The PDK used here is ASAP7 with modified .lib files: the timing, capacitance and power values were changed, while the .lef, .gds and wire RC files are unchanged. All results below are for the modified .lib, and differ from what the original PDK gives.

**config.mk**
```make
export PLATFORM = asap7
export DESIGN_NAME = cfglut_loader
export DESIGN_NICKNAME = d
export VERILOG_FILES = /design/src/rtl/cfglut_pkg.sv /design/src/rtl/cfglut_readback.sv /design/src/rtl/cfglut_loader.sv
export SDC_FILE = /design/constraint.sdc
export NUM_CORES = 1
export LEC_CHECK = 0
export BUFFER_PORTS_ARGS = -buffer_cell BUFx2_ASAP7_75t_R
export CAP_MARGIN = 20
export CORE_MARGIN = 1
export CORE_UTILIZATION = 49
export CORNER = WC
export DETAILED_ROUTE_END_ITERATION = 16
export GPL_TIMING_DRIVEN = 0
export PLACE_DENSITY_LB_ADDON = 0.2
export SYNTH_ARGS = -nofsm -noshare
export SYNTH_HDL_FRONTEND = slang
export SYNTH_HIERARCHICAL = 1
export SYNTH_MINIMUM_KEEP_SIZE = 0
export SYNTH_SLANG_ARGS = --single-unit
export WC_NLDM_LIB_FILES = /design/modified/asap7sc7p5t_AO_RVT_SS_nldm_211120.lib /design/modified/asap7sc7p5t_INVBUF_RVT_SS_nldm_220122.lib /design/modified/asap7sc7p5t_OA_RVT_SS_nldm_211120.lib /design/modified/asap7sc7p5t_SIMPLE_RVT_SS_nldm_211120.lib /design/modified/asap7sc7p5t_SEQ_RVT_SS_nldm_220123.lib
```
**constraint.sdc**
```tcl
# times in ps, capacitances in fF
create_clock -name clk -period 520 [get_ports clk]
set_clock_uncertainty 5 [all_clocks]
set_input_delay 78 -clock clk [delete_from_list [all_inputs] [get_ports clk]]
set_output_delay 78 -clock clk [all_outputs]
set_load 5 [all_outputs]
```
**src/rtl/cfglut_pkg.sv**
```systemverilog
// Shared types and constants for the CFGLUT5 reconfiguration loader.
package cfglut_pkg;

  localparam int unsigned CFGLUT5_BITS = 32;

  typedef enum logic [1:0] {
    IDLE   = 2'd0,
    SHIFT  = 2'd1,
    FINISH = 2'd2
  } cfglut_state_e;

endpackage

```
**src/rtl/cfglut_readback.sv**
```systemverilog
// Readback capture for the CFGLUT5 loader: follows CDO of the lowest-index
// selected LUT while shifting and publishes the captured word when the load
// finishes. Only instantiated when CFGLUT_READBACK_EN is defined.
module cfglut_readback
  import cfglut_pkg::*;
#(
  parameter int unsigned NUM_LUT  = 10,
  parameter int unsigned LUT_BITS = CFGLUT5_BITS
) (
  input  logic                clk_i,
  input  logic                reset_i,
  input  logic                shift_en_i,
  input  logic                commit_i,
  input  logic [NUM_LUT-1:0]  lut_sel_i,
  input  logic [NUM_LUT-1:0]  cdo_i,
  output logic [LUT_BITS-1:0] rdback_data_o
);

  logic                cdo_sel;
  logic [LUT_BITS-1:0] cap_q;
  logic [LUT_BITS-1:0] rdback_q;
  logic                valid_q;

  // Priority select: scanning high to low lets the lowest selected index win.
  always_comb begin
    cdo_sel = 1'b0;
    for (int unsigned i = 0; i < NUM_LUT; i++) begin
      if (lut_sel_i[NUM_LUT-1-i]) cdo_sel = cdo_i[NUM_LUT-1-i];
    end
  end

  // Capture one CDO bit per shift cycle (first sample ends at MSB); publish on finish.
  always_ff @(posedge clk_i) begin
    if (reset_i) begin
      cap_q    <= '0;
      rdback_q <= '0;
      valid_q  <= 1'b0;
    end else begin
      if (shift_en_i) begin
        cap_q   <= {cap_q[LUT_BITS-2:0], cdo_sel};
        valid_q <= 1'b1;
      end
      // valid_q keeps zero-mask loads (no shift cycles) from touching the result.
      if (commit_i && valid_q) begin
        rdback_q <= cap_q;
        valid_q  <= 1'b0;
      end
    end
  end

  assign rdback_data_o = rdback_q;

endmodule

```
**src/rtl/cfglut_loader.sv**
```systemverilog
// CFGLUT5 reconfiguration loader: serialises a LUT_BITS-wide table MSB-first
// onto the shared CDI line while asserting CE on the selected LUTs.
// Optional build macro CFGLUT_READBACK_EN enables capture of the previous
// contents of the lowest-index selected LUT via its CDO pin.
module cfglut_loader
  import cfglut_pkg::*;
#(
  parameter int unsigned NUM_LUT  = 10,
  parameter int unsigned LUT_BITS = CFGLUT5_BITS
) (
  input  logic                clk,
  input  logic                reset,
  input  logic                req_valid,
  output logic                req_ready,
  input  logic [LUT_BITS-1:0] req_data,
  input  logic [NUM_LUT-1:0]  req_mask,
  output logic                cdi,
  output logic [NUM_LUT-1:0]  ce,
  input  logic [NUM_LUT-1:0]  cdo,
  output logic                busy,
  output logic                done,
  output logic [LUT_BITS-1:0] rdback_data
);

  localparam int unsigned CNT_W = $clog2(LUT_BITS);

  cfglut_state_e       state_q;
  logic [CNT_W-1:0]    cnt_q;
  logic [LUT_BITS-1:0] sr_q;
  logic [NUM_LUT-1:0]  ce_q;
  logic                cdi_q;
  logic                req_ready_q;
  logic                busy_q;
  logic                done_q;

  // Load sequencer; ce_q doubles as the registered request mask during SHIFT.
  always_ff @(posedge clk) begin
    if (reset) begin
      state_q     <= IDLE;
      cnt_q       <= '0;
      sr_q        <= '0;
      ce_q        <= '0;
      cdi_q       <= 1'b0;
      req_ready_q <= 1'b0;
      busy_q      <= 1'b0;
      done_q      <= 1'b0;
    end else begin
      done_q <= 1'b0;
      unique case (state_q)
        IDLE: begin
          req_ready_q <= 1'b1;
          if (req_valid && req_ready_q) begin
            req_ready_q <= 1'b0;
            busy_q      <= 1'b1;
            if (|req_mask) begin
              state_q <= SHIFT;
              cnt_q   <= CNT_W'(LUT_BITS - 1);
              cdi_q   <= req_data[LUT_BITS-1];
              sr_q    <= {req_data[LUT_BITS-2:0], 1'b0};
              ce_q    <= req_mask;
            end else begin
              state_q <= FINISH;
            end
          end
        end
        SHIFT: begin
          if (cnt_q == '0) begin
            state_q <= FINISH;
            ce_q    <= '0;
            cdi_q   <= 1'b0;
          end else begin
            cnt_q <= cnt_q - 1'b1;
            cdi_q <= sr_q[LUT_BITS-1];
            sr_q  <= {sr_q[LUT_BITS-2:0], 1'b0};
          end
        end
        FINISH: begin
          state_q     <= IDLE;
          done_q      <= 1'b1;
          busy_q      <= 1'b0;
          req_ready_q <= 1'b1;
        end
        default: begin
          state_q <= IDLE;
          ce_q    <= '0;
          cdi_q   <= 1'b0;
          busy_q  <= 1'b0;
        end
      endcase
    end
  end

  assign req_ready = req_ready_q;
  assign cdi       = cdi_q;
  assign ce        = ce_q;
  assign busy      = busy_q;
  assign done      = done_q;

`ifdef CFGLUT_READBACK_EN
  cfglut_readback #(
    .NUM_LUT  (NUM_LUT),
    .LUT_BITS (LUT_BITS)
  ) u_readback (
    .clk_i         (clk),
    .reset_i       (reset),
    .shift_en_i    (state_q == SHIFT),
    .commit_i      (state_q == FINISH),
    .lut_sel_i     (ce_q),
    .cdo_i         (cdo),
    .rdback_data_o (rdback_data)
  );
`else
  logic unused_cdo;
  assign unused_cdo  = ^cdo;
  assign rdback_data = '0;
`endif

endmodule

```
**asap7_excerpts/config.mk**
```make
# Some lines of asap7/config.mk
# The design's config.mk overrides what is set with ?=.
export DONT_USE_CELLS          = *x1p*_ASAP7* *xp*_ASAP7*
export DONT_USE_CELLS          += SDF* ICG*
export MIN_ROUTING_LAYER       ?= M2
export MIN_CLK_ROUTING_LAYER   ?= M4
export MAX_ROUTING_LAYER       ?= M7
```
**asap7_excerpts/tech.lef**
```lef
# Some lines of asap7/lef/asap7_tech_1x_201209.lef
LAYER M1
  TYPE ROUTING ;
  DIRECTION VERTICAL ;
  PITCH 0.036 ;
  WIDTH 0.018 ;
END M1
LAYER M2
  TYPE ROUTING ;
  DIRECTION HORIZONTAL ;
  WIDTH 0.018 ;
  PITCH 0.045 0.036 ;
END M2
LAYER M3
  TYPE ROUTING ;
  DIRECTION VERTICAL ;
  PITCH 0.036 ;
  WIDTH 0.018 ;
END M3
LAYER M4
  TYPE ROUTING ;
  DIRECTION HORIZONTAL ;
  PITCH 0.048 ;
  WIDTH 0.024 ;
END M4
LAYER M5
  TYPE ROUTING ;
  DIRECTION VERTICAL ;
  PITCH 0.048 ;
  WIDTH 0.024 ;
END M5
LAYER M6
  TYPE ROUTING ;
  DIRECTION HORIZONTAL ;
  PITCH 0.064 ;
  WIDTH 0.032 ;
END M6
LAYER M7
  TYPE ROUTING ;
  DIRECTION VERTICAL ;
  PITCH 0.064 ;
  WIDTH 0.032 ;
  TYPE ROUTING ;
  DIRECTION VERTICAL ;
END M7
# Some lines of asap7/lef/asap7sc7p5t_28_R_1x_220121a.lef
SITE asap7sc7p5t
  CLASS CORE ;
  SIZE 0.054 BY 0.270 ;
END asap7sc7p5t
```
**asap7_excerpts/setRC.tcl**
```tcl
# Some lines of asap7/setRC.tcl
# Resistance in kohm and capacitance in fF, per um of wire. Final timing uses extracted values instead.
set_layer_rc -layer M2 -resistance 4.62311E-02 -capacitance 1.84542E-01
set_layer_rc -layer M3 -resistance 3.63251E-02 -capacitance 1.53955E-01
set_layer_rc -layer M4 -resistance 2.03083E-02 -capacitance 1.89434E-01
set_layer_rc -layer M5 -resistance 1.93005E-02 -capacitance 1.71593E-01
set_layer_rc -layer M6 -resistance 1.18619E-02 -capacitance 1.76146E-01
set_layer_rc -layer M7 -resistance 1.25311E-02 -capacitance 1.47030E-01
set_wire_rc -signal -resistance 3.23151E-02 -capacitance 1.73323E-01
set_wire_rc -clock -resistance 5.13971E-02 -capacitance 1.44549E-01
```
**asap7_excerpts/modified/cells.lib**
```liberty
/* Modified .lib (not the original ASAP7 values) */
/* Excerpt of the modified library that the flow read. Cells: for some kinds of gate, the type with
   the most instances after synthesis (run 1). It also covers part of the worst setup path after
   layout (run 1). Delay tables are given for some arcs of that path, cut to the rows and columns
   near its slews and loads. The other tables are samples, cut to their first index points. Units
   and nominal conditions, the same in each file, are given once. Other cells, attributes and tables
   are omitted. */
/* /design/modified/asap7sc7p5t_AO_RVT_SS_nldm_211120.lib (modified) */
library (asap7sc7p5t_AO_RVT_SS_nldm_211120) {
  delay_model : table_lookup;
  capacitive_load_unit (1,ff);
  leakage_power_unit : "1pW";
  time_unit : "1ps";
  voltage_unit : "1V";
  input_threshold_pct_fall : 50;
  input_threshold_pct_rise : 50;
  nom_voltage : 0.63;
  output_threshold_pct_fall : 50;
  output_threshold_pct_rise : 50;
  slew_lower_threshold_pct_fall : 10;
  slew_lower_threshold_pct_rise : 10;
  slew_upper_threshold_pct_fall : 90;
  slew_upper_threshold_pct_rise : 90;
  lu_table_template (delay_template_7x7_x1) {
    variable_1 : input_net_transition;
    variable_2 : total_output_net_capacitance;
  }
  power_lut_template (power_template_7x7_x1) {
    variable_1 : input_transition_time;
    variable_2 : total_output_net_capacitance;
  }
  cell (AOI211x1_ASAP7_75t_R) {
    area : 0.17496;
    leakage_power () {
      value : 1444.2;
    }
    pin (Y) {
      direction : output;
      function : "(!A1 * !B * !C) + (!A2 * !B * !C)";
      timing () {
        related_pin : "A1";
        timing_sense : negative_unate;
        timing_type : combinational;
        cell_rise (delay_template_7x7_x1) {
          index_1 ("5, 10, 20");
          index_2 ("0.72, 1.44, 2.88");
          values ( \
            "26.1212, 35.2414, 53.4051", \
            "27.9724, 37.1, 55.2764", \
            "30.9147, 40.0992, 58.2867" \
          );
        }
      }
      internal_power () {
        related_pin : "C";
        when : "(!A1 * !A2 * !B)";
        rise_power (power_template_7x7_x1) {
          index_1 ("5, 10");
          index_2 ("0.72, 1.44, 2.88");
          values ( \
            "0.10489, 0.106014, 0.106835", \
            "0.102706, 0.10396, 0.105447" \
          );
        }
      }
    }
    pin (A1) {
      direction : input;
      capacitance : 0.555334;
    }
    pin (A2) {
      direction : input;
      capacitance : 0.615289;
    }
    pin (B) {
      direction : input;
      capacitance : 0.598685;
    }
    pin (C) {
      direction : input;
      capacitance : 0.660219;
    }
  }
}
/* /design/modified/asap7sc7p5t_INVBUF_RVT_SS_nldm_220122.lib (modified) */
library (asap7sc7p5t_INVBUF_RVT_SS_nldm_211120) {
  lu_table_template (delay_template_7x7_x1) {
    variable_1 : input_net_transition;
    variable_2 : total_output_net_capacitance;
  }
  power_lut_template (power_template_7x7_x1) {
    variable_1 : input_transition_time;
    variable_2 : total_output_net_capacitance;
  }
  cell (BUFx2_ASAP7_75t_R) {
    area : 0.0729;
    leakage_power () {
      value : 1225.84;
    }
    pin (Y) {
      direction : output;
      function : "A";
      internal_power () {
        related_pin : "A";
        rise_power (power_template_7x7_x1) {
          index_1 ("5, 10, 20");
          index_2 ("1.44, 2.88");
          values ( \
            "0.0876378, 0.0916294", \
            "0.0864262, 0.0902842", \
            "0.0837606, 0.0870298" \
          );
        }
      }
    }
    pin (A) {
      direction : input;
      capacitance : 0.45585;
    }
  }
  cell (BUFx3_ASAP7_75t_R) {
    area : 0.08748;
    pin (Y) {
      direction : output;
      function : "A";
      timing () {
        related_pin : "A";
        timing_sense : positive_unate;
        timing_type : combinational;
        cell_rise (delay_template_7x7_x1) {
          index_1 ("20, 40");
          index_2 ("1.44, 2.88, 5.76");
          values ( \
            "28.7717, 32.7297, 39.8262", \
            "35.8795, 39.8831, 46.9477" \
          );
        }
      }
    }
    pin (A) {
      direction : input;
      capacitance : 0.528936;
    }
  }
  cell (BUFx6f_ASAP7_75t_R) {
    area : 0.1458;
    pin (Y) {
      direction : output;
      function : "A";
      timing () {
        related_pin : "A";
        timing_sense : positive_unate;
        timing_type : combinational;
        cell_rise (delay_template_7x7_x1) {
          index_1 ("10, 20, 40");
          index_2 ("5.76, 11.52");
          values ( \
            "27.865, 34.9292", \
            "31.6373, 38.7007", \
            "38.5963, 45.7615" \
          );
        }
      }
    }
    pin (A) {
      direction : input;
      capacitance : 1.00732;
    }
  }
  cell (INVx1_ASAP7_75t_R) {
    area : 0.04374;
    leakage_power () {
      value : 509.154;
    }
    pin (Y) {
      direction : output;
      function : "!A";
      timing () {
        related_pin : "A";
        timing_sense : negative_unate;
        timing_type : combinational;
        cell_rise (delay_template_7x7_x1) {
          index_1 ("5, 10, 20");
          index_2 ("0.72, 1.44, 2.88");
          values ( \
            "18.9778, 27.9305, 45.6083", \
            "22.3575, 31.3719, 49.07", \
            "29.0511, 38.255, 55.9928" \
          );
        }
      }
    }
    pin (A) {
      direction : input;
      capacitance : 0.607704;
    }
  }
}
/* /design/modified/asap7sc7p5t_OA_RVT_SS_nldm_211120.lib (modified) */
library (asap7sc7p5t_OA_RVT_SS_nldm_211120) {
  lu_table_template (delay_template_7x7_x1) {
    variable_1 : input_net_transition;
    variable_2 : total_output_net_capacitance;
  }
  cell (OA211x2_ASAP7_75t_R) {
    area : 0.11664;
    leakage_power () {
      value : 1122.36;
    }
    pin (Y) {
      direction : output;
      function : "(A1 * B * C) + (A2 * B * C)";
      timing () {
        related_pin : "A1";
        timing_sense : positive_unate;
        timing_type : combinational;
        cell_rise (delay_template_7x7_x1) {
          index_1 ("5, 10, 20");
          index_2 ("1.44, 2.88, 5.76");
          values ( \
            "44.644, 52.3429, 65.2303", \
            "46.2813, 53.9613, 66.8642", \
            "49.7756, 57.478, 70.3584" \
          );
        }
      }
    }
    pin (A1) {
      direction : input;
      capacitance : 0.357489;
    }
    pin (A2) {
      direction : input;
      capacitance : 0.380308;
    }
    pin (B) {
      direction : input;
      capacitance : 0.288304;
    }
    pin (C) {
      direction : input;
      capacitance : 0.296373;
    }
  }
}
/* /design/modified/asap7sc7p5t_SIMPLE_RVT_SS_nldm_211120.lib (modified) */
library (asap7sc7p5t_SIMPLE_RVT_SS_nldm_211120) {
  lu_table_template (delay_template_7x7_x1) {
    variable_1 : input_net_transition;
    variable_2 : total_output_net_capacitance;
  }
  cell (AND4x1_ASAP7_75t_R) {
    area : 0.10206;
    pin (Y) {
      direction : output;
      function : "(A * B * C * D)";
      timing () {
        related_pin : "D";
        timing_sense : positive_unate;
        timing_type : combinational;
        cell_rise (delay_template_7x7_x1) {
          index_1 ("40, 80, 160");
          index_2 ("0.72, 1.44");
          values ( \
            "56.2637, 63.5907", \
            "62.3635, 69.9411", \
            "71.9092, 79.6375" \
          );
        }
      }
    }
    pin (A) {
      direction : input;
      capacitance : 0.436918;
    }
    pin (B) {
      direction : input;
      capacitance : 0.403643;
    }
    pin (C) {
      direction : input;
      capacitance : 0.400774;
    }
    pin (D) {
      direction : input;
      capacitance : 0.41592;
    }
  }
  cell (AND5x1_ASAP7_75t_R) {
    area : 0.11664;
    leakage_power () {
      value : 1296.97;
    }
    pin (Y) {
      direction : output;
      function : "(A * B * C * D * E)";
    }
    pin (A) {
      direction : input;
      capacitance : 0.380009;
    }
    pin (B) {
      direction : input;
      capacitance : 0.342138;
    }
    pin (C) {
      direction : input;
      capacitance : 0.341092;
    }
    pin (D) {
      direction : input;
      capacitance : 0.340864;
    }
    pin (E) {
      direction : input;
      capacitance : 0.3709;
    }
  }
  cell (NAND2x1_ASAP7_75t_R) {
    area : 0.08748;
    leakage_power () {
      value : 509.95;
    }
    pin (Y) {
      direction : output;
      function : "(!A) + (!B)";
      timing () {
        related_pin : "B";
        timing_sense : negative_unate;
        timing_type : combinational;
        cell_rise (delay_template_7x7_x1) {
          index_1 ("5, 10, 20");
          index_2 ("0.72, 1.44, 2.88");
          values ( \
            "20.4178, 28.4963, 44.0382", \
            "23.0358, 31.2069, 46.7988", \
            "28.9542, 36.8275, 52.5804" \
          );
        }
      }
    }
    pin (A) {
      direction : input;
      capacitance : 0.943397;
    }
    pin (B) {
      direction : input;
      capacitance : 0.942933;
    }
  }
  cell (NAND2x2_ASAP7_75t_R) {
    area : 0.1458;
    pin (Y) {
      direction : output;
      function : "(!A) + (!B)";
      timing () {
        related_pin : "B";
        timing_sense : negative_unate;
        timing_type : combinational;
        cell_fall (delay_template_7x7_x1) {
          index_1 ("20, 40");
          index_2 ("1.44, 2.88");
          values ( \
            "22.8466, 28.8729", \
            "29.3558, 37.7216" \
          );
        }
      }
    }
    pin (A) {
      direction : input;
      capacitance : 1.82704;
    }
    pin (B) {
      direction : input;
      capacitance : 1.94917;
    }
  }
  cell (NOR2x1_ASAP7_75t_R) {
    area : 0.08748;
    leakage_power () {
      value : 1122.6;
    }
    pin (Y) {
      direction : output;
      function : "(!A * !B)";
      timing () {
        related_pin : "A";
        timing_sense : negative_unate;
        timing_type : combinational;
        cell_rise (delay_template_7x7_x1) {
          index_1 ("5, 10");
          index_2 ("0.72, 1.44");
          values ( \
            "26.3555, 35.1442", \
            "29.4402, 38.294" \
          );
        }
      }
    }
    pin (A) {
      direction : input;
      capacitance : 1.04363;
    }
    pin (B) {
      direction : input;
      capacitance : 1.06078;
    }
  }
  cell (OR3x1_ASAP7_75t_R) {
    area : 0.08748;
    leakage_power () {
      value : 1261.83;
    }
    pin (Y) {
      direction : output;
      function : "(A) + (B) + (C)";
    }
    pin (A) {
      direction : input;
      capacitance : 0.609589;
    }
    pin (B) {
      direction : input;
      capacitance : 0.567102;
    }
    pin (C) {
      direction : input;
      capacitance : 0.567681;
    }
  }
  cell (OR4x2_ASAP7_75t_R) {
    area : 0.11664;
    pin (Y) {
      direction : output;
      function : "(A) + (B) + (C) + (D)";
      timing () {
        related_pin : "D";
        timing_sense : positive_unate;
        timing_type : combinational;
        cell_fall (delay_template_7x7_x1) {
          index_1 ("20, 40, 80");
          index_2 ("1.44, 2.88");
          values ( \
            "130.789, 143.844", \
            "136.357, 149.398", \
            "146.629, 159.678" \
          );
        }
      }
    }
    pin (A) {
      direction : input;
      capacitance : 0.61317;
    }
    pin (B) {
      direction : input;
      capacitance : 0.563622;
    }
    pin (C) {
      direction : input;
      capacitance : 0.56099;
    }
    pin (D) {
      direction : input;
      capacitance : 0.580846;
    }
  }
  cell (TIELOx1_ASAP7_75t_R) {
    area : 0.04374;
    leakage_power () {
      value : 1.48368;
    }
    pin (L) {
      direction : output;
      function : "0";
    }
  }
}
/* /design/modified/asap7sc7p5t_SEQ_RVT_SS_nldm_220123.lib (modified) */
library (asap7sc7p5t_SEQ_RVT_SS_nldm_220123) {
  lu_table_template (delay_template_7x7) {
    variable_1 : input_net_transition;
    variable_2 : total_output_net_capacitance;
  }
  power_lut_template (passive_power_template_7x1) {
    variable_1 : input_transition_time;
  }
  cell (DFFHQNx1_ASAP7_75t_R) {
    area : 0.2916;
    leakage_power () {
      value : 1700.05;
    }
    pin (QN) {
      direction : output;
      function : "IQN";
      timing () {
        related_pin : "CLK";
        timing_sense : non_unate;
        timing_type : rising_edge;
        cell_rise (delay_template_7x7) {
          index_1 ("40, 80, 160");
          index_2 ("0.72, 1.44");
          values ( \
            "85.2385, 93.2505", \
            "96.0855, 104.128", \
            "111.529, 119.567" \
          );
        }
      }
    }
    pin (CLK) {
      direction : input;
      capacitance : 0.491302;
      internal_power () {
        when : "(!D * !QN)";
        fall_power (passive_power_template_7x1) {
          index_1 ("5, 10, 20");
          values ( \
            "0.464841, 0.462675, 0.458455" \
          );
        }
      }
    }
    pin (D) {
      direction : input;
      capacitance : 0.577199;
    }
    ff (IQN,IQNN) {
      clocked_on : "CLK";
      next_state : "!D";
    }
  }
}
```
# results with the modified .lib
; Cells and area after synthesis (run 1), for the excerpt's cell types
[synth_cells_by_type]
columns = cell_type, n, total_area_um2
row1 = BUFx2, 69, 5.030
row2 = DFFHQNx1, 52, 15.163
row3 = INVx1, 52, 2.274
row4 = OA211x2, 36, 4.199
row5 = OR3x1, 33, 2.887
row6 = AOI211x1, 30, 5.249
row7 = BUFx3, 12, 1.050
row8 = NOR2x1, 12, 1.050
row9 = AND5x1, 11, 1.283
row10 = NAND2x1, 4, 0.350
row11 = AND4x1, 2, 0.204
row12 = BUFx6f, 1, 0.146
row13 = OR4x2, 1, 0.117
row14 = TIELOx1, 1, 0.044
row15 = other types (15), 69, 7.188
row16 = total, 385, 46.233

; Cell delays on the worst setup path of the routed design (run 1)
; Loads are pin plus wire capacitance. Wire resistance can move a delay away from a plain table lookup.
[layout_path_start]
kind = register -> register
launch_clock_arrival_ps = 93.5
[layout_path_arcs]
columns = cell_type, arc, edge_in_out, wire_delay_in_ps, input_slew_ps, load_cap_fF, arc_delay_ps, t_out_ps
row1 = DFFHQNx1, CLK -> QN, rise -> rise, 0.0, 83.2, 1.14, 101.3, 194.9
row2 = BUFx6f, A -> Y, rise -> rise, 0.1, 35.7, 8.38, 39.7, 234.7
row3 = NAND2x2, B -> Y, rise -> fall, 1.1, 29.3, 2.58, 31.4, 267.2
row4 = OR4x2, D -> Y, fall -> fall, 0.3, 41.5, 1.25, 135.0, 402.5
row5 = BUFx6f, A -> Y, fall -> fall, 0.1, 47.1, 6.20, 43.6, 446.2
row6 = BUFx6f, A -> Y, fall -> fall, 0.6, 20.3, 5.25, 33.5, 480.3
row7 = NAND2x1, B -> Y, fall -> rise, 0.2, 17.4, 0.48, 24.7, 505.3
row8 = AND4x1, D -> Y, rise -> rise, 0.0, 45.1, 0.54, 55.2, 560.5
row9 = BUFx3, A -> Y, rise -> rise, 0.0, 23.0, 0.61, 27.6, 588.1
[layout_path_end]
arrival_time_ps = 588.2
t_required_ps = 599.1
slack_ps = 11.0

# results with the modified .lib
==> summary.txt, run 1 <==
Yosys
  • Synth Flop Type: DFFHQNx1
  • Synth top area share: 0.3280
  • FF+latch count, synth: 52
  • Post-Syn Area per Cell: 0.1201 µm²
  • Mapped Cells: 385
  • Post-Syn Area: 46.23 µm²
  • Synth top area cells: DFFHQNx1, AOI211x1, BUFx2, OA211x2, OA21x2
  • Syn. warnings: 32
  • Post-synth top area cell: DFFHQNx1
  • Post-synth ARST share: 0
  • Library cells used by synthesis: 29
  • Seq/Total Area, Yosys: 0.3280

Worst setup path
  • Crit Path Max Fanout: 10
  • Worst R2R Setup Slack: 11 ps
  • Critical R2R Launch: state_q[1]$_SDFFE_PP0P_
  • WP data required: 599 ps
  • Kind of critical path: reg -> reg
  • RR Endpoint: state_q[1]$_SDFFE_PP0P_
  • Crit path DAT: 588 ps
  • Startpoint Class: flip-flop
  • Worst reg-to-reg path cell count: 8
  • Crit end category: flip-flop

STA
  • Hold_ws: 35.28 ps
  • Fmax: 1964 MHz
  • Crit path time final: 509.0 ps
  • Endpoints failing setup: 0
  • Period utilization: 0.9789
  • Hold Violations, Final: 0
  • Worst-Margin Slew: 172.9 ps
  • Worst slew margin: 0.4596
  • Slew Viols, Final: 0

GRT
  • Gr usage total: 0.08359
  • Largest net degree at the start of global routing: 16
  • Number of global-route vias before repair: 3459
  • Grt ovf: 0
  • First-pass GRT wire length: 1.533 mm

Clock network
  • H-Tree Depth: 2
  • Worst skew pair latency: 94 ps
  • CTS Hold Bufs: 0
  • CTS Buf Count: 5
  • Clock transition at the registers of the reported paths: 83 ps
  • # clock sinks: 52
  • CTS tree: done
  • Root Buffer: BUFx2
  • Clk buf depth: 2

Routing
  • Antenna-violating nets left: 0
  • Initial DRC Count: 100
  • M3 WL: 449 µm
  • WL final: 936 µm
  • Vias per std cell: 6.608
  • Routed vias: 3661
  • DRT Pass-1 Iters: 3
  • Routed M2 length: 338 µm
  • DRC violations left: 0
  • Drt wl/cell: 1.690 µm
  • M4 Wirelength: 106 µm

Outcome
  • Status: complete, no violations

Power and ir drop
  • Leakage: 0.4554 µW
  • Sw frac: 0.3192
  • Register share of total power: 0.488
  • P_int: 169.0 µW
  • Max VDD drop: 1.550 mV
  • Sw Pwr: 79.44 µW
  • Tot Pwr: 248.9 µW
  • Power share of the clock group: 0.194
  • Cell Pwr Density: 4480 nW/µm²
  • Combinational fraction of design power: 0.318

Final layout
  • P&R area growth vs syn: 20.18%
  • Share of cells above drive strength 1: 0.4752
  • NumNets Final: 538
  • Final non-filler cell area: 55.56 µm²
  • Finished Core Util: 0.6083
  • Antenna diodes: 0

Min path
  • Hold EP: ce[1]$_SDFFE_PP0P_
  • Worst min path class: in -> reg
  • Hold-critical path depth: 3
  • Worst hold start: req_mask[1]

Place
  • Port bufs: 57
  • Final HPWL DP: 671.1 µm
  • RePlAce Congestion: 0.5404
  • DP Area: 53.79 µm²

Floorplanning
  • Die W: 11.71 µm
  • Die area: 137.2 µm²
  • Die Ht: 11.71 µm
  • Initial Utilization: 0.5061
  • Num rows: 35
  • I/O Pins: 101
  • Core Footprint: 91.34 µm²

Job
  • Max Cap Violations: 0
-- cell type report --
cell class	count	area, µm²
Buffer	75	5.788
Clock buffer	7	0.9040
Clock inverter	1	0.07290
Fill cell	529	35.78
Inverter	53	2.449
Multi-Input combinational cell	198	22.69
Sequential cell	52	15.16
Tap cell	70	2.041
Tie cell	32	1.400
Timing Repair Buffer	66	5.059
-- how the worst max path moves through the flow --
| stage | from | slack (ps) | endpoint | depth (start not counted) |
|---|---|---|---|---|
| after floorplan | req_mask[5] | -32 | ce[0]$_SDFFE_PP0P_ | 5 |
| after global placement | req_mask[9] | -92 | ce[0]$_SDFFE_PP0P_ | 6 |
| after detailed placement | req_mask[9] | -92 | ce[9]$_SDFFE_PP0P_ | 6 |
| after CTS | state_q[0]$_SDFFE_PP0P_ | -8 | ce[5]$_SDFFE_PP0P_ | 5 |
| after global routing | state_q[1]$_SDFFE_PP0P_ | -2 | state_q[1]$_SDFFE_PP0P_ | 8 |
| final | state_q[1]$_SDFFE_PP0P_ | 11 | state_q[1]$_SDFFE_PP0P_ | 8 |
-- cells in the mapped netlist, types with 11 or more instances --
cell type and instances:
AO21x1 14, OA211x2 36, DFFHQNx1 52, BUFx2 69, OR3x1 33, NOR2x1 12
AOI211x1 30, AND5x1 11, BUFx3 12, INVx1 52, OA21x2 32
-- stage by stage --
stage | std cells | setup TNS (ps) | setup slack (ps)
after floorplan | 416 | -346.1 | -31.60
after global placement | 543 | -2755 | -92.50
after detailed placement | 543 | -2840 | -91.59
after CTS | 551 | -23.63 | -7.960
after global routing | 554 | -4.310 | -1.944
final | 554 | 0 | 10.95
-- per-layer routing --
layer | vias to the layer above | GRT usage | share of wire
M3 | 263 | 0.1694 | 0.48
M4 | 48 | 0.03028 | 0.11
M1 | 1460 | - | -
M5 | 0 | 0.02495 | 0.045
M2 | 1890 | 0.1821 | 0.36
M7 | - | 0 | 0
M6 | 0 | 0 | 0
-- repair_timing --
item                                    in CTS  in global routing
endpoints found under the setup margin      50                 40
gates resized for setup                      6                 12
setup buffers                                6                  3
cloned                                       1                  0
pin swaps                                   12                  4
-- flip-flops by register name (all words and copies together) (netlist names) --
| register | count |
|---|---|
| sr_q | 31 |
| ce | 10 |
| cnt_q | 5 |
| state_q | 2 |
| busy | 1 |
| cdi | 1 |
| done | 1 |
| req_ready | 1 |
-- cells in the final DEF, fill, tap and decap left out --
cell type and count:
OR2x2 2, AND3x1 3, AO32x1 1, OR4x1 4, AND4x1 2, NAND2x2 1, BUFx2 123, OR4x2 1
NAND3x2 1, BUFx24 1, AND5x1 11, DFFHQNx1 52, BUFx6f 4, INVx1 51, AND2x2 3, INVx8 1
NAND3x1 1, NOR3x1 1, AO31x2 1, OR5x1 1, OAI22x1 1, BUFx4 1, OA21x2 32, NOR2x1 12
AO21x1 14, INVx3 2, OAI21x1 3, TIELOx1 32, OR3x2 2, AOI211x1 30, NAND2x1 3, BUFx3 19
OA211x2 36, OR3x1 32
-- power groups by stage --
stage | sequential, µW | combinational, µW | clock (µW)
CTS | 121 | 78.1 | 48.7
global route | 122 | 83.6 | 51.5
global placement | 125 | 76.6 | 0
finish | 121 | 79.3 | 48.2
detailed placement | 125 | 77.2 | 0
floorplan | 124 | 66.2 | 0
-- cells by family (layout without fill, tap and decap cells) --
group | Yosys count | after routing | share of synthesized area
compound gates | 118 | 118 | 0.3198
simple gates | 79 | 80 | 0.1659
other cells | 1 | 32 | 0.0009461
flops | 52 | 52 | 0.3280
buf+inv | 135 | 202 | 0.1854
-- worst max-delay path: stages, from the launching register on --
cell and delay (ps):
DFFHQNx1 101, BUFx6f 40, NAND2x2 31, OR4x2 135, BUFx6f 44, BUFx6f 33
NAND2x1 25, AND4x1 55, BUFx3 28
Note: power is estimated with default switching activity, not from simulation.
==> inputs of run 2 (changes only) <==
Settings changed: CORE_UTILIZATION 49 to 36.
# results with the modified .lib
==> run 2 against run 1 <==
Combinational power rose by 1%. Design area rose by 0.94%. Register-to-register slack improved by 5 ps. Global-route usage fell by 1.5 points. Non-clock buffer count rose by 3. Worst hold slack improved by 13 ps. Critical path depth fell by 1. Clock power rose by 9.8%. Largest cell class unchanged. Wire length rose by 6.7%. Total power rose by 2.1%. Highest routed layer unchanged.
==> summary.txt, run 2 (same netlist as run 1, synthesis figures left out) <==
Outcome
  • Status: complete, no violations

Clock network
  • CTS tree: done
  • Root Buffer: BUFx4
  • Clock transition at the registers of the reported paths: 51 ps
  • CTS Hold Bufs: 0
  • H-Tree Depth: 2
  • Clk buf depth: 2
  • Worst skew pair latency: 92 ps
  • # clock sinks: 52
  • CTS Buf Count: 5

GRT
  • Grt M3 use: 0.1293
  • First-pass GRT wire length: 1.608 mm
  • Most Used Layer, Global Route: M2
  • Gr usage total: 0.06870
  • Grt ovf: 0
  • Number of global-route vias before repair: 3354
  • M4 Use GR: 0.02708
  • GRT M2 Usage: 0.1623
  • Largest net degree at the start of global routing: 16

STA
  • Worst-Margin Slew: 173.2 ps
  • Worst slew margin: 0.4588
  • Period utilization: 0.9686
  • Endpoints failing setup: 0
  • Crit path time final: 503.6 ps
  • Hold Violations, Final: 0
  • Slew Viols, Final: 0
  • Fmax: 1986 MHz
  • RSZ-0062 raised after global routing: yes

Worst setup path
  • Kind of critical path: reg -> reg
  • Startpoint Class: flip-flop
  • Critical R2R Launch: state_q[0]$_SDFFE_PP0P_
  • Crit Path Max Fanout: 7
  • Crit end category: flip-flop
  • Crit path DAT: 571 ps
  • RR Endpoint: ce[6]$_SDFFE_PP0P_
  • Worst R2R Setup Slack: 16 ps
  • Worst reg-to-reg path cell count: 7
  • WP data required: 588 ps

Place
  • Port bufs: 57
  • DP Area: 54.14 µm²
  • RePlAce Congestion: 0.5320
  • Final HPWL DP: 709.6 µm

Routing
  • Initial DRC Count: 68
  • Antenna-violating nets left: 0
  • M4 Wirelength: 95 µm
  • Routed vias: 3540
  • DRT Pass-1 Iters: 3
  • Routed M2 length: 422 µm
  • WL final: 999 µm
  • M3 WL: 450 µm
  • Drt wl/cell: 1.759 µm
  • DRC violations left: 0
  • Vias per std cell: 6.232

Min path
  • Hold-critical path depth: 3
  • Worst min path class: in -> reg
  • Worst hold start: req_mask[5]
  • Hold EP: ce[5]$_SDFFE_PP0P_

Final layout
  • Finished Core Util: 0.4489
  • Area taken by multi-input logic gates: 22.53 µm²
  • P&R area growth vs syn: 21.32%
  • Reg area: 15.16 µm²
  • Top reg by flops: sr_q
  • Antenna diodes: 0
  • Share of cells above drive strength 1: 0.4794
  • Largest register FFs: 31
  • Commonest non-fill, non-tap cell in the layout: BUFx2
  • Commonest cells after routing, fill and taps aside: BUFx2, DFFHQNx1, INVx1
  • NumNets Final: 540
  • Final non-filler cell area: 56.09 µm²
  • Number of fill cells: 693

Power and ir drop
  • Leakage: 0.4570 µW
  • Max VDD drop: 1.885 mV
  • Tot Pwr: 254.1 µW
  • Cell Pwr Density: 4531 nW/µm²

Floorplanning
  • Initial Utilization: 0.3701
  • Die area: 177.7 µm²
  • Core Footprint: 124.9 µm²
  • I/O Pins: 101
  • Die Ht: 13.33 µm
  • Num rows: 41
  • Die W: 13.33 µm

Job
  • Max Cap Violations: 0
run 2: changes by cell type in the layout (fill, tap and decap cells not counted), sizes merged:
cell	previous run	this run
BUF	148	151
NAND3	2	1
run 2: worst max-delay path, cell delays in order (launching register included):
cell	delay, ps
DFFHQNx1	99
BUFx3	39
NAND2x2	27
OR4x2	147
NAND3x2	61
BUFx6f	42
AO21x1	36
BUFx3	28
run 2: cell type report:
cell class | instances | share of cell area
Multi-Input combinational cell | 197 | 0.4016
Sequential cell | 52 | 0.2703
Buffer | 75 | 0.1019
Timing Repair Buffer | 69 | 0.09592
Inverter | 53 | 0.04263
Tap cell | 82 | 0.04263
Tie cell | 32 | 0.02495
Clock buffer | 7 | 0.01872
Clock inverter | 1 | 0.001300
run 2: worst max-delay path by stage:
| stage | from | to | slack (ps) | depth (start not counted) |
|---|---|---|---|---|
| global placement | req_mask[5] | ce[0]$_SDFFE_PP0P_ | -93 | 6 |
| CTS | state_q[0]$_SDFFE_PP0P_ | ce[1]$_SDFFE_PP0P_ | 3 | 7 |
| floorplan | req_mask[5] | ce[0]$_SDFFE_PP0P_ | -32 | 5 |
| detailed placement | req_mask[9] | ce[6]$_SDFFE_PP0P_ | -90 | 6 |
| finish | state_q[0]$_SDFFE_PP0P_ | ce[6]$_SDFFE_PP0P_ | 16 | 7 |
| global route | state_q[0]$_SDFFE_PP0P_ | ce[6]$_SDFFE_PP0P_ | -3 | 7 |
run 2: repair_timing:
action	CTS	global route
endpoints found under the setup margin	49	33
setup buffers	9	3
resized for setup	8	3
pin swaps	4	0
run 2: metal layers:
| layer | part of all wire | up-vias |
|---|---|---|
| M7 | 0 | - |
| M6 | 0 | 0 |
| M5 | 0.031 | 0 |
| M4 | 0.095 | 44 |
| M3 | 0.45 | 194 |
| M2 | 0.42 | 1840 |
| M1 | - | 1462 |
run 2: per-stage QoR:
stage	hold WS [ps]	instances	TNS, ps	setup slack (ps)
2_1_floorplan	102.3	416	-346.1	-31.60
3_3_place_gp	110.1	555	-2808	-93.48
3_5_place_dp	110.3	555	-2842	-90.42
4_1_cts	58.87	572	0	2.633
5_1_grt	44.58	568	-2.787	-2.787
6_report	47.87	568	0	16.35
run 2: report_power, final:
part	total (µW)	leakage, µW	switching (µW)	internal, µW
Sequential	121	0.0763	6.46	114
Clock	52.9	0.0136	32.4	20.5
Combinational	80.2	0.367	41.9	37.9
Total	254	0.457	80.7	173
==> inputs of run 3 (changes only) <==
Settings changed: CORE_MARGIN 1 to 1.5, SYNTH_HIERARCHICAL 1 to default, SYNTH_MINIMUM_KEEP_SIZE 0 to default.
# results with the modified .lib
==> run 3 against run 2 <==
Synthesized cell count is the same. Total power shrank 0.11%. Worst hold slack gained 13 ps. Wire length grew 2.5%. Register-to-register slack is essentially flat. First-iteration DRC count shrank 16%. Global-route usage shrank 0.90 points. Flip-flop and latch count is the same. Critical path depth grew 1. Combinational power is essentially flat. Largest power group unchanged.
==> summary.txt, run 3 <==
Outcome
  • Status: complete, no violations

Final layout
  • NumNets Final: 543
  • P&R area growth vs syn: 22.61%
  • Top reg by flops: sr_q
  • Share of cells above drive strength 1: 0.4847
  • Largest register FFs: 31
  • Post-route non-filler standard cell count: 571
  • Commonest cells after routing, fill and taps aside: BUFx2, DFFHQNx1, INVx1
  • Finished Core Util: 0.4537
  • Commonest non-fill, non-tap cell in the layout: BUFx2
  • Final non-filler cell area: 56.69 µm²
  • Antenna diodes: 0

GRT
  • First-pass GRT wire length: 1.639 mm
  • Largest net degree at the start of global routing: 16
  • Gr usage total: 0.05971
  • Grt ovf: 0
  • Number of global-route vias before repair: 3388

STA
  • Hold Violations, Final: 0
  • Period utilization: 0.9683
  • Crit path time final: 503.5 ps
  • Hold_ws: 60.95 ps
  • Endpoints failing setup: 0
  • Slew Viols, Final: 0
  • RSZ-0062 raised after global routing: no
  • Worst-Margin Slew: 169.3 ps
  • Fmax: 1986 MHz
  • Worst slew margin: 0.4711

Yosys
  • Post-synth ARST share: 0
  • Synth Flop Type: DFFHQNx1
  • Post-Syn Area: 46.23 µm²
  • Most common cell in the netlist: BUFx2
  • Seq/Total Area, Yosys: 0.3280
  • Compound-Gate Fraction of Synth Area: 0.3198
  • Syn. warnings: 1
  • Synth top area share: 0.3280
  • Main combinational cell family by area after synthesis: compound AO/OA/AOI/OAI gates
  • Post-synth top area cell: DFFHQNx1
  • Post-Syn Area per Cell: 0.1201 µm²
  • Library cells used by synthesis: 29
  • Xor/xnor cell area share of the yosys netlist: 0
  • Simple-Gate Fraction of Synth Area: 0.1659
  • Mapped Cells: 385
  • Post-synthesis adder-cell area fraction: 0
  • Most frequent cells after synthesis: BUFx2, DFFHQNx1, INVx1, OA211x2, OR3x1
  • FF+latch count, synth: 52
  • Synth top area cells: DFFHQNx1, AOI211x1, BUFx2, OA211x2, OA21x2

Clock network
  • Root Buffer: BUFx4
  • Worst skew pair latency: 92 ps
  • Clock transition at the registers of the reported paths: 49 ps
  • # clock sinks: 52
  • CTS tree: done
  • CTS Buf Count: 5
  • Clk buf depth: 2
  • H-Tree Depth: 2
  • CTS Hold Bufs: 0

Worst setup path
  • Worst R2R Setup Slack: 16 ps
  • Crit end category: flip-flop
  • Startpoint Class: flip-flop
  • Crit path DAT: 576 ps
  • WP data required: 593 ps
  • Kind of critical path: reg -> reg
  • Crit Path Max Fanout: 10

Place
  • # placed instances: 555
  • RePlAce Congestion: 0.5264
  • Final HPWL DP: 749.9 µm
  • Port bufs: 57
  • DP Area: 54.14 µm²

Power and ir drop
  • Max VDD drop: 2.806 mV
  • Leakage: 0.4681 µW
  • Tot Pwr: 253.8 µW
  • Cell Pwr Density: 4478 nW/µm²

Floorplanning
  • I/O Pins: 101
  • Die area: 205.4 µm²
  • Num rows: 41
  • Initial Utilization: 0.3701
  • Die W: 14.33 µm
  • Die Ht: 14.33 µm
  • Core Footprint: 124.9 µm²

Routing
  • WL final: 1.024 mm
  • Initial DRC Count: 57
  • M4 Wirelength: 93 µm
  • Vias per std cell: 6.280
  • Antenna-violating nets left: 0
  • Routed vias: 3586
  • Drt wl/cell: 1.793 µm
  • DRC violations left: 0
  • M3 WL: 443 µm
  • DRT Pass-1 Iters: 3
  • Routed M2 length: 441 µm

Job
  • Max Cap Violations: 0

Min path
  • Worst min path class: in -> reg
==> run 3: cell counts after synthesis <==
Identical to the previous run, type by type.
==> run 3: worst paths after layout <==
path                           startpoint                       to  cells after the start
hold reg to reg     cnt_q[4]$_SDFFE_PP0P_    cnt_q[4]$_SDFFE_PP0P_                      2
setup reg to reg  state_q[1]$_SDFFE_PP0P_  state_q[1]$_SDFFE_PP0P_                      8
hold / removal               req_data[24]    sr_q[25]$_SDFFE_PP0P_                      4
setup / recovery  state_q[1]$_SDFFE_PP0P_  state_q[1]$_SDFFE_PP0P_                      8
==> run 3: repair_timing <==
item,4_1_cts,5_1_grt
cloned,1,0
pin swaps,4,3
gates resized for setup,9,5
setup endpoints to repair,49,19
setup buffers,6,1
==> run 3: area by class of cell <==
| cell class | instances | area [µm²] |
|---|---|---|
| buffer | 82 | 6.459 |
| sequential | 52 | 15.16 |
| tie | 32 | 1.400 |
| clock inverter | 1 | 0.07290 |
| fill | 687 | 68.25 |
| timing repair buffer | 64 | 4.884 |
| clock buffer | 7 | 1.050 |
| tap | 82 | 2.391 |
| multi-input combinational | 198 | 22.88 |
| inverter | 53 | 2.391 |
==> run 3: per-stage QoR <==
stage | setup TNS [ps] | setup WS (ps)
final | 0 | 16.50
after floorplan | -346.1 | -31.60
after global routing | 0 | 1.657
after CTS | 0 | 8.203
after global placement | -2734 | -92.89
after detailed placement | -2767 | -95.77
==> run 3: per-layer routing <==
metal,track usage,vias up,part of all wire
M3,0.1063,213,0.43
M4,0.02196,45,0.091
M6,0,0,0
M5,0.02016,0,0.046
M1,-,1470,-
M2,0.1451,1858,0.43
M7,0,-,0
==> run 3: cells by family (layout without fill, tap and decap cells) <==
kind of cell / count (synthesis) / after routing
other: 1 / 32
buffers and inverters: 135 / 207
flip-flops: 52 / 52
AND/OR/NAND/NOR: 79 / 80
AO/OA/AOI/OAI: 118 / 118
==> run 3: critical path, stage by stage, from the launching register on <==
cell	delay [ps]
DFFHQNx1	91
BUFx6f	38
NAND2x2	31
OR4x2	138
BUFx6f	46
BUFx12f	32
NAND2x2	21
AND4x1	57
BUFx3	28
==> run 3: power breakdown <==
group	switching (µW)	total, µW	internal (µW)	leakage [µW]
logic	41.9	80.1	37.9	0.378
clock network	32.1	52.6	20.5	0.0136
registers	6.56	121	114	0.0763
total	80.5	254	173	0.468
